<file path="src/rtl/max_pool_2x2_stream.sv">
// Streaming 2x2 / stride-2 signed max-pool with half-row line buffer and buffer-controller strobes.
// Optional POOL_RELU_EN clamps negative pooled results to zero.
module max_pool_2x2_stream #(
    parameter int DATA_WIDTH = 16,
    parameter int FM_WIDTH   = 22,
    parameter int FM_HEIGHT  = 22,
    parameter int X_BITS     = 5,
    parameter int Y_BITS     = 5
) (
    input  logic                  clock,
    input  logic                  reset,
    input  logic [DATA_WIDTH-1:0] pix_in,
    input  logic                  pix_valid,
    output logic                  pix_ready,
    output logic [DATA_WIDTH-1:0] pool_out,
    output logic                  pool_valid,
    output logic                  data_rdy,
    output logic [X_BITS:0]       xcoord,
    output logic [Y_BITS:0]       ycoord,
    output logic                  frame_done
);

    typedef enum logic [1:0] {
        S_IDLE   = 2'd0,
        S_ACTIVE = 2'd1,
        S_FLUSH  = 2'd2,
        S_DONE   = 2'd3
    } state_t;

    localparam int LB_DEPTH = FM_WIDTH / 2;
    localparam int LB_AW    = (LB_DEPTH > 1) ? $clog2(LB_DEPTH) : 1;

    function automatic logic [DATA_WIDTH-1:0] smax(input logic [DATA_WIDTH-1:0] a,
                                                    input logic [DATA_WIDTH-1:0] b);
        logic [DATA_WIDTH-1:0] m;
        if ($signed(a) > $signed(b)) begin
            m = a;
        end else begin
            m = b;
        end
        return m;
    endfunction

    state_t                r_state;
    state_t                w_next;
    logic [X_BITS-1:0]     r_x;
    logic [Y_BITS-1:0]     r_y;
    logic [DATA_WIDTH-1:0] r_pair;
    logic [DATA_WIDTH-1:0] r_lb [0:LB_DEPTH-1];
    logic                  r_pix_ready;
    logic                  r_data_rdy;
    logic                  r_frame_done;
    logic [DATA_WIDTH-1:0] r_pool_out;
    logic                  r_pool_valid;
    logic [X_BITS:0]       r_xcoord;
    logic [Y_BITS:0]       r_ycoord;

    logic                  w_accept;
    logic                  w_x_last;
    logic                  w_y_last;
    logic                  w_frame_end;
    logic                  w_emit;
    logic [X_BITS-1:0]     w_half;
    logic [LB_AW-1:0]      w_lb_idx;
    logic [DATA_WIDTH-1:0] w_pair_max;
    logic [DATA_WIDTH-1:0] w_win_max;
    logic [DATA_WIDTH-1:0] w_result;

    assign w_accept    = pix_valid & r_pix_ready;
    assign w_x_last    = (r_x == X_BITS'(FM_WIDTH - 1));
    assign w_y_last    = (r_y == Y_BITS'(FM_HEIGHT - 1));
    assign w_frame_end = w_x_last & w_y_last;
    assign w_emit      = w_accept & r_x[0] & r_y[0];
    assign w_half      = r_x >> 1;
    assign w_lb_idx    = w_half[LB_AW-1:0];
    assign w_pair_max  = smax(r_pair, pix_in);
    assign w_win_max   = smax(w_pair_max, r_lb[w_lb_idx]);

`ifdef POOL_RELU_EN
    assign w_result = w_win_max[DATA_WIDTH-1] ? {DATA_WIDTH{1'b0}} : w_win_max;
`else
    assign w_result = w_win_max;
`endif

    // Next-state decode; the final pixel of a frame forces FLUSH even from IDLE.
    always_comb begin
        w_next = r_state;
        case (r_state)
            S_IDLE: begin
                if (w_accept) begin
                    w_next = w_frame_end ? S_FLUSH : S_ACTIVE;
                end else begin
                    w_next = S_IDLE;
                end
            end
            S_ACTIVE: begin
                if (w_accept && w_frame_end) begin
                    w_next = S_FLUSH;
                end else begin
                    w_next = S_ACTIVE;
                end
            end
            S_FLUSH: w_next = S_DONE;
            S_DONE:  w_next = S_IDLE;
            default: w_next = S_IDLE;
        endcase
    end

    // Frame FSM with handshake/level outputs registered from the next state.
    always_ff @(posedge clock or posedge reset) begin
        if (reset) begin
            r_state      <= S_IDLE;
            r_pix_ready  <= 1'b0;
            r_data_rdy   <= 1'b0;
            r_frame_done <= 1'b0;
        end else begin
            r_state      <= w_next;
            r_pix_ready  <= (w_next == S_IDLE) || (w_next == S_ACTIVE);
            r_data_rdy   <= (w_next == S_ACTIVE) || (w_next == S_FLUSH);
            r_frame_done <= (w_next == S_DONE);
        end
    end

    // Raster counters, pair register, line buffer and pooled output strobe.
    always_ff @(posedge clock or posedge reset) begin
        if (reset) begin
            r_x          <= {X_BITS{1'b0}};
            r_y          <= {Y_BITS{1'b0}};
            r_pair       <= {DATA_WIDTH{1'b0}};
            r_pool_out   <= {DATA_WIDTH{1'b0}};
            r_pool_valid <= 1'b0;
            r_xcoord     <= {(X_BITS+1){1'b0}};
            r_ycoord     <= {(Y_BITS+1){1'b0}};
            for (int i = 0; i < LB_DEPTH; i++) begin
                r_lb[i] <= {DATA_WIDTH{1'b0}};
            end
        end else begin
            if (w_accept) begin
                if (w_x_last) begin
                    r_x <= {X_BITS{1'b0}};
                    r_y <= w_y_last ? {Y_BITS{1'b0}} : r_y + Y_BITS'(1);
                end else begin
                    r_x <= r_x + X_BITS'(1);
                end
                if (!r_x[0]) begin
                    r_pair <= pix_in;
                end else if (!r_y[0]) begin
                    r_lb[w_lb_idx] <= w_pair_max;
                end
            end
            // Coordinates are zero whenever no result is presented.
            r_pool_valid <= w_emit;
            r_xcoord     <= w_emit ? {1'b0, r_x} : {(X_BITS+1){1'b0}};
            r_ycoord     <= w_emit ? {1'b0, r_y} : {(Y_BITS+1){1'b0}};
            if (w_emit) begin
                r_pool_out <= w_result;
            end
        end
    end

    assign pix_ready  = r_pix_ready;
    assign data_rdy   = r_data_rdy;
    assign frame_done = r_frame_done;
    assign pool_out   = r_pool_out;
    assign pool_valid = r_pool_valid;
    assign xcoord     = r_xcoord;
    assign ycoord     = r_ycoord;

endmodule

</file>
<file path="config.mk">
export PLATFORM = ihp-sg13g2
export DESIGN_NAME = max_pool_2x2_stream
export DESIGN_NICKNAME = d
export VERILOG_FILES = /design/src/rtl/max_pool_2x2_stream.sv
export SDC_FILE = /design/constraint.sdc
export NUM_CORES = 1
export LEC_CHECK = 0
export BUFFER_PORTS_ARGS = -buffer_cell sg13g2_buf_2
export CAP_MARGIN = 20
export CORE_ASPECT_RATIO = 0.75
export CORE_UTILIZATION = 45
export CTS_CLUSTER_SIZE = 5
export DETAILED_ROUTE_END_ITERATION = 10
export PLACE_DENSITY = 0.72
export SETUP_SLACK_MARGIN = 0.2
export SYNTH_ARGS = -nofsm -noshare
export SYNTH_HDL_FRONTEND = slang
export SYNTH_SLANG_ARGS = --single-unit
</file>
<file path="constraint.sdc">
create_clock -name clock -period 5.7 [get_ports clock]
set_clock_uncertainty 0.1 [all_clocks]
set_input_delay 0.57 -clock clock [delete_from_list [all_inputs] [get_ports clock]]
set_output_delay 0.57 -clock clock [all_outputs]
set_load 0.005 [all_outputs]
</file>
==> impl_results.md, run 1 <==
* Largest net degree at the start of global routing at 9
* Via count at 10,008
* Busiest layer in global routing: Metal2
* Pwr dens at 310 mW/mm^2
* Die ar. at 0.0658 sq mm
* Worst Tran Pin Value at 0.770 ns
* Reg2Reg Setup Slack at 2.09 ns
* Final hold vios at 0
* Status: completed
* Routed WL at 46,600 microns
* Most common cell after layout, fill and taps aside: dfrbpq_1
* # H-tree levels at 3
* Hold endpoint: data_rdy
* Post-Syn Area per Cell at 17.2 sq um
* Slew Viols, Final at 0
* Post-synthesis sequential area ratio at 51.6%
* Cts hold-fix bufs at 0
* Vias per cell at 7.12
* Die Height at 227 microns
* Fmax at 0.277 GHz
* Grt Metal4 use at 0.270%
* # fillers at 2,602
* Row count at 50
* Clock Pin Slew Worst Setup and Hold Paths at 0.02 ns
* Max-cap violations at 0
* Max-fanout violation count at 0
* RR Startpoint: r_x[1]
* Cell area after synthesis at 0.0220 sq mm
* Area delta synth->final at 12.3%
* First-pass GRT wire length at 72,400 microns
* RSZ-0062 raised after global routing: no
* Sinks on Clock Net at 232
* Hold Path Stages at 1
* Worst reg2reg path endpoint: pool_out[2]
* Primary FF master, synth: dfrbpq_1
* Synth area leaders: dfrbpq_1 52%, a21oi_1 8.1%, nor2_1 7.4%, mux4_1 5.5%, o21ai_1 3.3%
* Worst hold start: r_state[1]
* Worst-skew pair later-pin latency at 0.32 ns
* Peak VDD IR at 2.92 mV
* Worst R2R Path Depth at 16
* CTS Buf Count at 56
* Most frequent cells in the layout: 232 x dfrbpq_1, 224 x nor2_1, 197 x a21oi_1
* IO Count at 51
* Slew headroom at 69.3%
* Post-DP HPWL at 34,900 microns
* Pwr Total at 7.65 mW
* Critical path peak fanout at 8
* Post-Route Setup TNS at 0 ns
* Wire per inst at 33.2 microns
* DRC viols at 0
* Synth unique cells at 37
* Postcts setup bufs at 0
* Tightest Hold Check Type: reg -> reg
* Routing usage on Metal3 at 17.1%
* Final Cycle Share at 63.3%
* Die Wd at 290 microns
* Detailed Routing Iterations Pass 1 at 4
* Synth Instances at 1,278
* Max Root-Sink Buffers at 3
* Synth Warn # at 1
* Final setup fails at 0
* Crit. End Element: register
* Synth area leader: dfrbpq_1
* GRT overflow at 0
* Initial antenna violation count at 0
* Vias in the first global route at 10,329
* GRT Overall Usage at 9.31%
* Worst path arrival time at 3.70 ns
* # port buffers at 48
* Worst Path Required at 5.79 ns
* Fraction of final layout cells with drive strength greater than 1 at 8.11%
* Post-synth top area share at 51.6%
* Diodes inserted at 0
* CTS root buffer: buf_8
* ANT nets after route at 0
* TritonCTS clock tree: done
* Final worst path period need at 3.61 ns
* Core footprint at 0.0482 sq mm
* Initial Util at 45.7%
* # Taps at 0
* FF+latch count, synth at 232
* GPL Wtd Cong at 0.539
* Leak pwr at 1640 nW
* PostCTS Resize Cnt at 0
* Nets at 1,424
* DR iter-0 viols at 475
* GR Util Metal2 at 19.8%
* CP Class: reg -> reg
* Startpoint types: register
-- metal layers --
metal | routed length [microns] | up-vias
Metal5 | 421 | -
Metal4 | 1560 | 18
Metal3 | 23600 | 282
Metal2 | 21000 | 4791
Metal1 | - | 4917
-- flip-flops by register name (all words and copies together) (netlist names), 2 cells and up --
register / cells
pool_out: 16
ycoord: 5
r_x: 5
xcoord: 4
r_y: 5
r_state: 2
r_lb: 176
r_pair: 16
-- Yosys cell counts (all sizes together), types with 2 or more instances --
library cell    n
dfrbpq        232
nor2          224
a21oi         200
buf           137
o21ai          80
nand2          71
a22oi          42
inv            37
mux2           36
mux4           32
and2           22
nand3          22
nand4          17
or4            17
a221oi         14
nor3           14
a21o           13
nor2b          13
nand2b         10
nand3b          9
xnor2           9
nor4            8
and3            6
xor2            6
and4            3
or3             2
-- logic make-up after synthesis --
group | Yosys count | share of synthesized area, %
and+or+nand+nor | 439 | 16.7
other | 1 | 0.0329
xor gates and xnor gates | 15 | 0.988
muxes | 68 | 8.50
AOI/OAI and AO/OA | 349 | 15.3
buffers and inverters | 174 | 6.80
DFF | 232 | 51.6
-- metrics by stage --
| step | instances | instance area [sq um] | hold WS (ns) | util [%] | setup WS, ns |
|---|---|---|---|---|---|
| 4_1_cts | 1405 | 24700 | 0.163 | 51.3 | 2.18 |
| 6_report | 1405 | 24700 | 0.165 | 51.3 | 2.09 |
| 5_1_grt | 1405 | 24700 | 0.175 | 51.3 | 1.92 |
| 3_5_place_dp | 1347 | 22300 | 0.150 | 46.3 | 2.17 |
| 2_1_floorplan | 1279 | 22000 | 0.136 | - | 0.898 |
| 3_3_place_gp | 1347 | 22300 | 0.147 | 46.3 | 2.24 |
-- final cells by class --
| cell class | instances | area (sq um) | share of cell area [%] |
|---|---|---|---|
| timing repair buffer | 205 | 1570 | 6.37 |
| inverter | 37 | 203 | 0.822 |
| multi-input combinational | 871 | 9160 | 37.0 |
| tie | 2 | 14.5 | 0.0587 |
| sequential | 232 | 11400 | 46.0 |
| clock buffer | 58 | 2410 | 9.76 |
-- worst max path at each step --
stage | from | end | slack (ns) | cells after the start
final | r_x[1] | pool_out[2] | 2.09 | 16
after global routing | r_x[1] | pool_out[2] | 1.92 | 16
after CTS | r_x[1] | pool_out[2] | 2.18 | 16
after detailed placement | r_x[1] | pool_out[2] | 2.17 | 16
after global placement | r_x[1] | pool_out[2] | 2.24 | 16
after floorplan | reset | data_rdy | 0.90 | 1
-- worst max-delay path: stages (launching register included) --
cell      delay [ns]
dfrbpq_1        0.22
buf_1           0.24
buf_1           0.34
buf_1           0.31
mux4_1          0.31
a22oi_1         0.13
o21ai_1         0.39
a22oi_1         0.18
nand3b_1        0.13
a22oi_1         0.12
o21ai_1         0.12
a22oi_1         0.23
a21oi_2         0.13
buf_1           0.14
buf_1           0.14
or4_1           0.20
nand3_1         0.05
-- power by group --
part / switching [mW] / internal [mW]
sequential: 0.275 / 3.16
combinational: 1.38 / 0.927
clock: 0.570 / 1.34
total: 2.22 / 5.43
No activity file was read; power rests on OpenSTA's default activity.
==> run 2, diff against run 1 <==
Settings changed: ABC_AREA set to 1, PLACE_DENSITY 0.72 to 0.75.
Clock period 5.7 ns to 2.92 ns, I/O delays scaled along.
==> impl_results.md, run 2 <==
* Status: completed
* Wire per inst at 29.2 microns
* Final cell count without fillers at 1,510
* Most frequent cells in the layout: 224 x nand2_1, 223 x dfrbpq_1, 186 x nor2_1
* Row count at 48
* Die Wd at 281 microns
* TritonCTS clock tree: done
* Fraction of final layout cells with drive strength greater than 1 at 14.4%
* # port buffers at 48
* Die ar. at 0.0616 sq mm
* # Taps at 0
* Post-synth top cells: 232 x dfrbpq_1, 229 x nand2_1, 191 x nor2_1, 147 x a21oi_1, 77 x o21ai_1
* Synth area leader: dfrbpq_1
* Hold Path Stages at 3
* Power Internal at 9.76 mW
* RSZ-0062 raised after global routing: yes
* Pwr dens at 547 mW/mm^2
* Initial Util at 45.8%
* Most frequent cell after synthesis: dfrbpq_1
* Worst Path Required at 3.01 ns
* Synth unique cells at 34
* Comb pwr share at 23.6%
* Worst Tran Pin Value at 0.550 ns
* Max-cap violations at 0
* GRT Overall Usage at 9.27%
* Clk pwr share at 28.2%
* Final worst path period need at 2.68 ns
* Crit. End Element: register
* RR Startpoint: r_pair[3]
* Final Cycle Share at 91.7%
* Reg with most FFs: r_lb
* Final setup fails at 0
* CP Class: reg -> reg
* Fmax at 0.373 GHz
* Peak VDD IR at 10.3 mV
* Startpoint types: register
* Largest net degree at the start of global routing at 9
* Tightest Hold Check Type: in -> reg
* Leak pwr at 1440 nW
* Max-fanout violation count at 0
* Worst R2R Path Depth at 25
* FF+latch count, synth at 232
* Sw power at 3.50 mW
* Hold endpoint: r_pair[10]
* Max reg flops at 176
* Post-DP HPWL at 32,900 microns
* Slew headroom at 78.0%
* Vias per cell at 6.51
* Worst reg2reg path endpoint: pool_out[0]
* Wire length on Metal3 at 22,100 microns
* Synth Instances at 1,298
* Cells after DPL at 1,439
* Worst path arrival time at 2.77 ns
* GPL Wtd Cong at 0.496
* Initial antenna violation count at 0
* Core footprint at 0.0445 sq mm
* Slew Viols, Final at 0
* ANT nets after route at 0
* DR iter-0 viols at 421
* Nets at 1,529
* Reg2Reg Setup Slack at 0.24 ns
* Final hold vios at 0
* Max Root-Sink Buffers at 3
* DRC viols at 0
* Synth area leaders: dfrbpq_1 56%, nand2_1 8.2%, nor2_1 6.8%, a21oi_1 6.5%, a22oi_1 3.9%
* Post-synth top area share at 55.7%
* Sw Share at 26.4%
* Primary FF master, synth: dfrbpq_1
* Flop pwr share at 48.3%
* Diodes inserted at 0
* Pwr Total at 13.3 mW
* Metal4 WL at 1270 microns
* Critical path peak fanout at 8
* CTS Buf Count at 56
* Post-synthesis sequential area ratio at 55.7%
* Die Height at 219 microns
* Worst hold start: pix_in[10]
* Wl on Metal2 at 20,600 microns
* Most common cell after layout, fill and taps aside: nand2_1
* Cts hold-fix bufs at 0
* Area delta synth->final at 18.8%
* # H-tree levels at 3
* Detailed Routing Iterations Pass 1 at 5
* Routed WL at 44,000 microns
* Worst-skew pair later-pin latency at 0.31 ns
* Vias in the first global route at 10,047
* Clock Pin Slew Worst Setup and Hold Paths at 0.02 ns
* Synth Warn # at 1
* Sinks on Clock Net at 232
* Via count at 9,824
* Cell area after synthesis at 0.0204 sq mm
* Post-Syn Area per Cell at 15.7 sq um
* GRT overflow at 0
* First-pass GRT wire length at 68,300 microns
* Post-Route Setup TNS at 0 ns
* CTS root buffer: buf_8
* IO Count at 51
## run 2: cell count changes in the layout (fill, tap and decap cells not counted), sizes merged, moves of 32 or more
cell,previous run,this run
a21oi,200,147
mux4,32,0
buf,263,310
a22oi,42,74
nand3,22,66
inv,37,80
mux2,36,1
nand2,71,251
## run 2: kinds of logic after synthesis
family / count (synthesis) / share of synthesized area [%]
muxes: 1 / 0.0890
other: 1 / 0.0356
buffers and inverters: 179 / 6.45
DFF: 232 / 55.7
and+or+nand+nor: 556 / 21.8
xor gates and xnor gates: 6 / 0.427
AOI/OAI and AO/OA: 323 / 15.5
## run 2: worst max-delay path by stage
stage,from,endpoint,slack [ns]
2_1_floorplan,reset,data_rdy,0.33
3_3_place_gp,pix_in[2],pool_out[0],0.18
3_5_place_dp,pix_in[2],pool_out[1],0.11
4_1_cts,r_pair[3],pool_out[0],0.24
5_1_grt,r_pair[3],pool_out[0],0.05
6_report,r_pair[3],pool_out[0],0.24
## run 2: area by class of cell
type | instances | area, sq um
tie | 2 | 14.5
fill | 2364 | 20300
timing repair buffer | 252 | 2180
clock buffer | 58 | 2410
multi-input combinational | 886 | 7770
sequential | 232 | 11400
inverter | 80 | 470
## run 2: power groups by stage
stage | sequential, mW | combinational, mW | clock (mW)
final | 6.40 | 3.13 | 3.73
after global routing | 6.47 | 3.43 | 3.86
after CTS | 6.38 | 3.00 | 3.72
after detailed placement | 6.40 | 2.97 | 0
after global placement | 6.38 | 2.87 | 0
after floorplan | 6.27 | 1.96 | 0
## run 2: stage by stage
step | hold WS [ns] | area (sq um) | utilization (%) | worst slack [ns]
after floorplan | 0.146 | 20400 | - | 0.332
after global placement | 0.153 | 21600 | 48.5 | 0.179
after detailed placement | 0.159 | 21600 | 48.5 | 0.110
after CTS | 0.0526 | 24000 | 53.9 | 0.238
after global routing | 0.0641 | 24200 | 54.4 | 0.0536
final | 0.0767 | 24200 | 54.4 | 0.241
## run 2: repair_timing
| item | in CTS | in global routing |
|---|---|---|
| resized for setup | 0 | 32 |
| setup endpoints to repair | 0 | 15 |
| setup buffers | 0 | 13 |
## run 2: layer usage
metal / track usage (%) / vias to the layer above / share of wire, %
Metal3: 17.3 / 253 / 50
Metal4: 0.0348 / 0 / 2.9
Metal2: 19.9 / 4656 / 47
Metal1: - / 4915 / -
Metal5: 0 / - / 0
## run 2: critical path, cell delays in order, from the launching register on
cell,delay [ns]
dfrbpq_2,0.20
inv_1,0.05
nor2_2,0.04
nor3_2,0.11
buf_2,0.11
nand2_1,0.07
nor4_2,0.10
nand4_1,0.24
nand2_2,0.09
buf_8,0.09
buf_1,0.08
buf_1,0.10
inv_4,0.05
nand2_1,0.05
nand2_2,0.05
inv_1,0.05
nand2_1,0.06
o21ai_1,0.08
nor3_2,0.09
a221oi_1,0.23
nand2_2,0.15
nand2_2,0.10
buf_8,0.11
nand2_2,0.05
nand3_1,0.05
nand2_1,0.07
==> run 3, diff against run 2 <==
Settings changed: CELL_PAD_IN_SITES_DETAIL_PLACEMENT set to 0, CELL_PAD_IN_SITES_GLOBAL_PLACEMENT set to 1, CORE_UTILIZATION 45 to 44, MAX_ROUTING_LAYER set to Metal4, PLACE_DENSITY 0.75 to 0.87.
==> impl_results.md, run 3 (synthesis gave the netlist of run 2 again) <==
* Peak VDD IR at 30.1 mV
* Worst-skew pair later-pin latency at 0.32 ns
* Fmax at 0.389 GHz
* Max Root-Sink Buffers at 3
* Area delta synth->final at 19.2%
* Metal4 WL at 937 microns
* Most frequent cells in the layout: 224 x dfrbpq_1, 217 x nand2_1, 181 x nor2_1
* Final hold vios at 0
* IO Count at 51
* Clock Pin Slew Worst Setup and Hold Paths at 0.02 ns
* DR iter-0 viols at 369
* Initial antenna violation count at 0
* TritonCTS clock tree: done
* Detailed Routing Iterations Pass 1 at 4
* # fillers at 2,436
* Cells along the critical path: nor2b_2, nor4_2, nand2_2, nor2_2, nand2_2, nand3_1, nand2_2, nand2_2, nand2_2, buf_8, buf_8, nand2_1, o21ai_1, o21ai_1, nor3_2, a221oi_1, nand2_2, buf_2, nand3_1, nand3_1, nand2_1
* Cts hold-fix bufs at 0
* GPL Wtd Cong at 0.599
* Area post-placement at 0.0215 sq mm
* Multi-input gate area at 0.00782 sq mm
* Pwr dens at 544 mW/mm^2
* # H-tree levels at 3
* Max reg flops at 176
* Cells after DPL at 1,436
* Vias in the first global route at 10,155
* CP Class: reg -> reg
* CTS Buf Count at 56
* Wire length on Metal3 at 23,200 microns
* Final cell count without fillers at 1,518
* CTS root buffer: buf_8
* Largest net degree at the start of global routing at 9
* Leak pwr at 1460 nW
* Most common cell after layout, fill and taps aside: dfrbpq_1
* Via count at 9,685
* First-pass GRT wire length at 69,300 microns
* Most used cell, CP: nand2_2
* Core Util, Final at 54.0%
* Die Wd at 284 microns
* Diodes inserted at 0
* Final Cycle Share at 88.1%
* Slew headroom at 78.4%
* Max-cap violations at 0
* Sinks on Clock Net at 232
* Crit. End Element: register
* # Taps at 0
* Critical path peak fanout at 8
* Routed WL at 44,900 microns
* Final setup fails at 0
* Post-DP HPWL at 33,400 microns
* Final Cell Area at 0.0243 sq mm
* Startpoint types: register
* GRT Overall Usage at 13.0%
* DRC viols at 0
* Die Height at 221 microns
* ANT nets after route at 0
* Worst Path Required at 3.02 ns
* Vias per cell at 6.38
* Final worst path period need at 2.57 ns
* Core footprint at 0.0450 sq mm
* Status: completed
* CP peak stage delay at 0.27 ns
* Die ar. at 0.0628 sq mm
* RSZ-0062 raised after global routing: yes
* Fraction of final layout cells with drive strength greater than 1 at 15.7%
* Worst path arrival time at 2.68 ns
* Top sig layer: Metal4
* Register Area at 0.0114 sq mm
* Post-Route Setup TNS at 0 ns
* Reg with most FFs: r_lb
* Nets at 1,537
* Initial Util at 45.3%
* Max-fanout violation count at 0
* Wl on Metal2 at 20,800 microns
* Tightest Hold Check Type: in -> reg
* Wire per inst at 29.6 microns
* Slew Viols, Final at 0
* # port buffers at 48
* GRT overflow at 0
* Row count at 48
* Slowest stage cell, crit path: a221oi_1
* Worst Tran Pin Value at 0.543 ns
-- run 3: path summary, 6_finish.rpt --
check                                to  slack (ns)  depth (start not counted)  startpoint
max                         pool_out[5]        0.35                         21  r_pair[13]
min reg2reg                    data_rdy        0.17                          1  r_state[1]
min in group asynchronous     r_lb[116]        0.33                          3       reset
min                           r_pair[8]        0.06                          3   pix_in[8]
max in group asynchronous  pool_out[11]        1.74                          6       reset
max reg2reg                 pool_out[5]        0.35                         21  r_pair[13]
-- run 3: routing by layer --
| metal | global-route usage (%) | up-vias |
|---|---|---|
| Metal1 | - | 4936 |
| Metal2 | 19.7 | 4574 |
| Metal3 | 17.9 | 175 |
| Metal4 | 0.133 | 0 |
| Metal5 | - | - |
-- run 3: per-stage QoR --
step	worst slack, ns	hold WS (ns)	total power, mW
6_report	0.348	0.0572	13.2
2_1_floorplan	0.332	0.146	8.23
3_3_place_gp	0.0943	0.158	9.18
5_1_grt	0.123	0.0354	13.8
4_1_cts	0.221	0.0318	13.0
3_5_place_dp	0.0676	0.164	9.27
-- run 3: repair_timing --
action / 4_1_cts / 5_1_grt
setup endpoints to repair: 0 / 15
setup buffers: 0 / 24
resized for setup: 0 / 59
-- run 3: critical path, delay by kind of cell (launching register included) --
family,cells,cell delay (ns)
flops,1,0.20
compound gates,3,0.51
buf+inv,3,0.36
simple gates,15,1.27
-- run 3: final cells by class --
type / instances / share of cell area, %
tie: 2 / 0.0597
sequential: 232 / 46.8
clock buffer: 58 / 9.93
multi-input combinational: 886 / 32.2
inverter: 80 / 1.99
timing repair buffer: 260 / 9.05
-- run 3: report_power, final --
group          total, mW  internal (mW)  switching (mW)
logic               3.10           1.15            1.95
clock network       3.75           2.62            1.13
registers           6.38           5.95           0.435
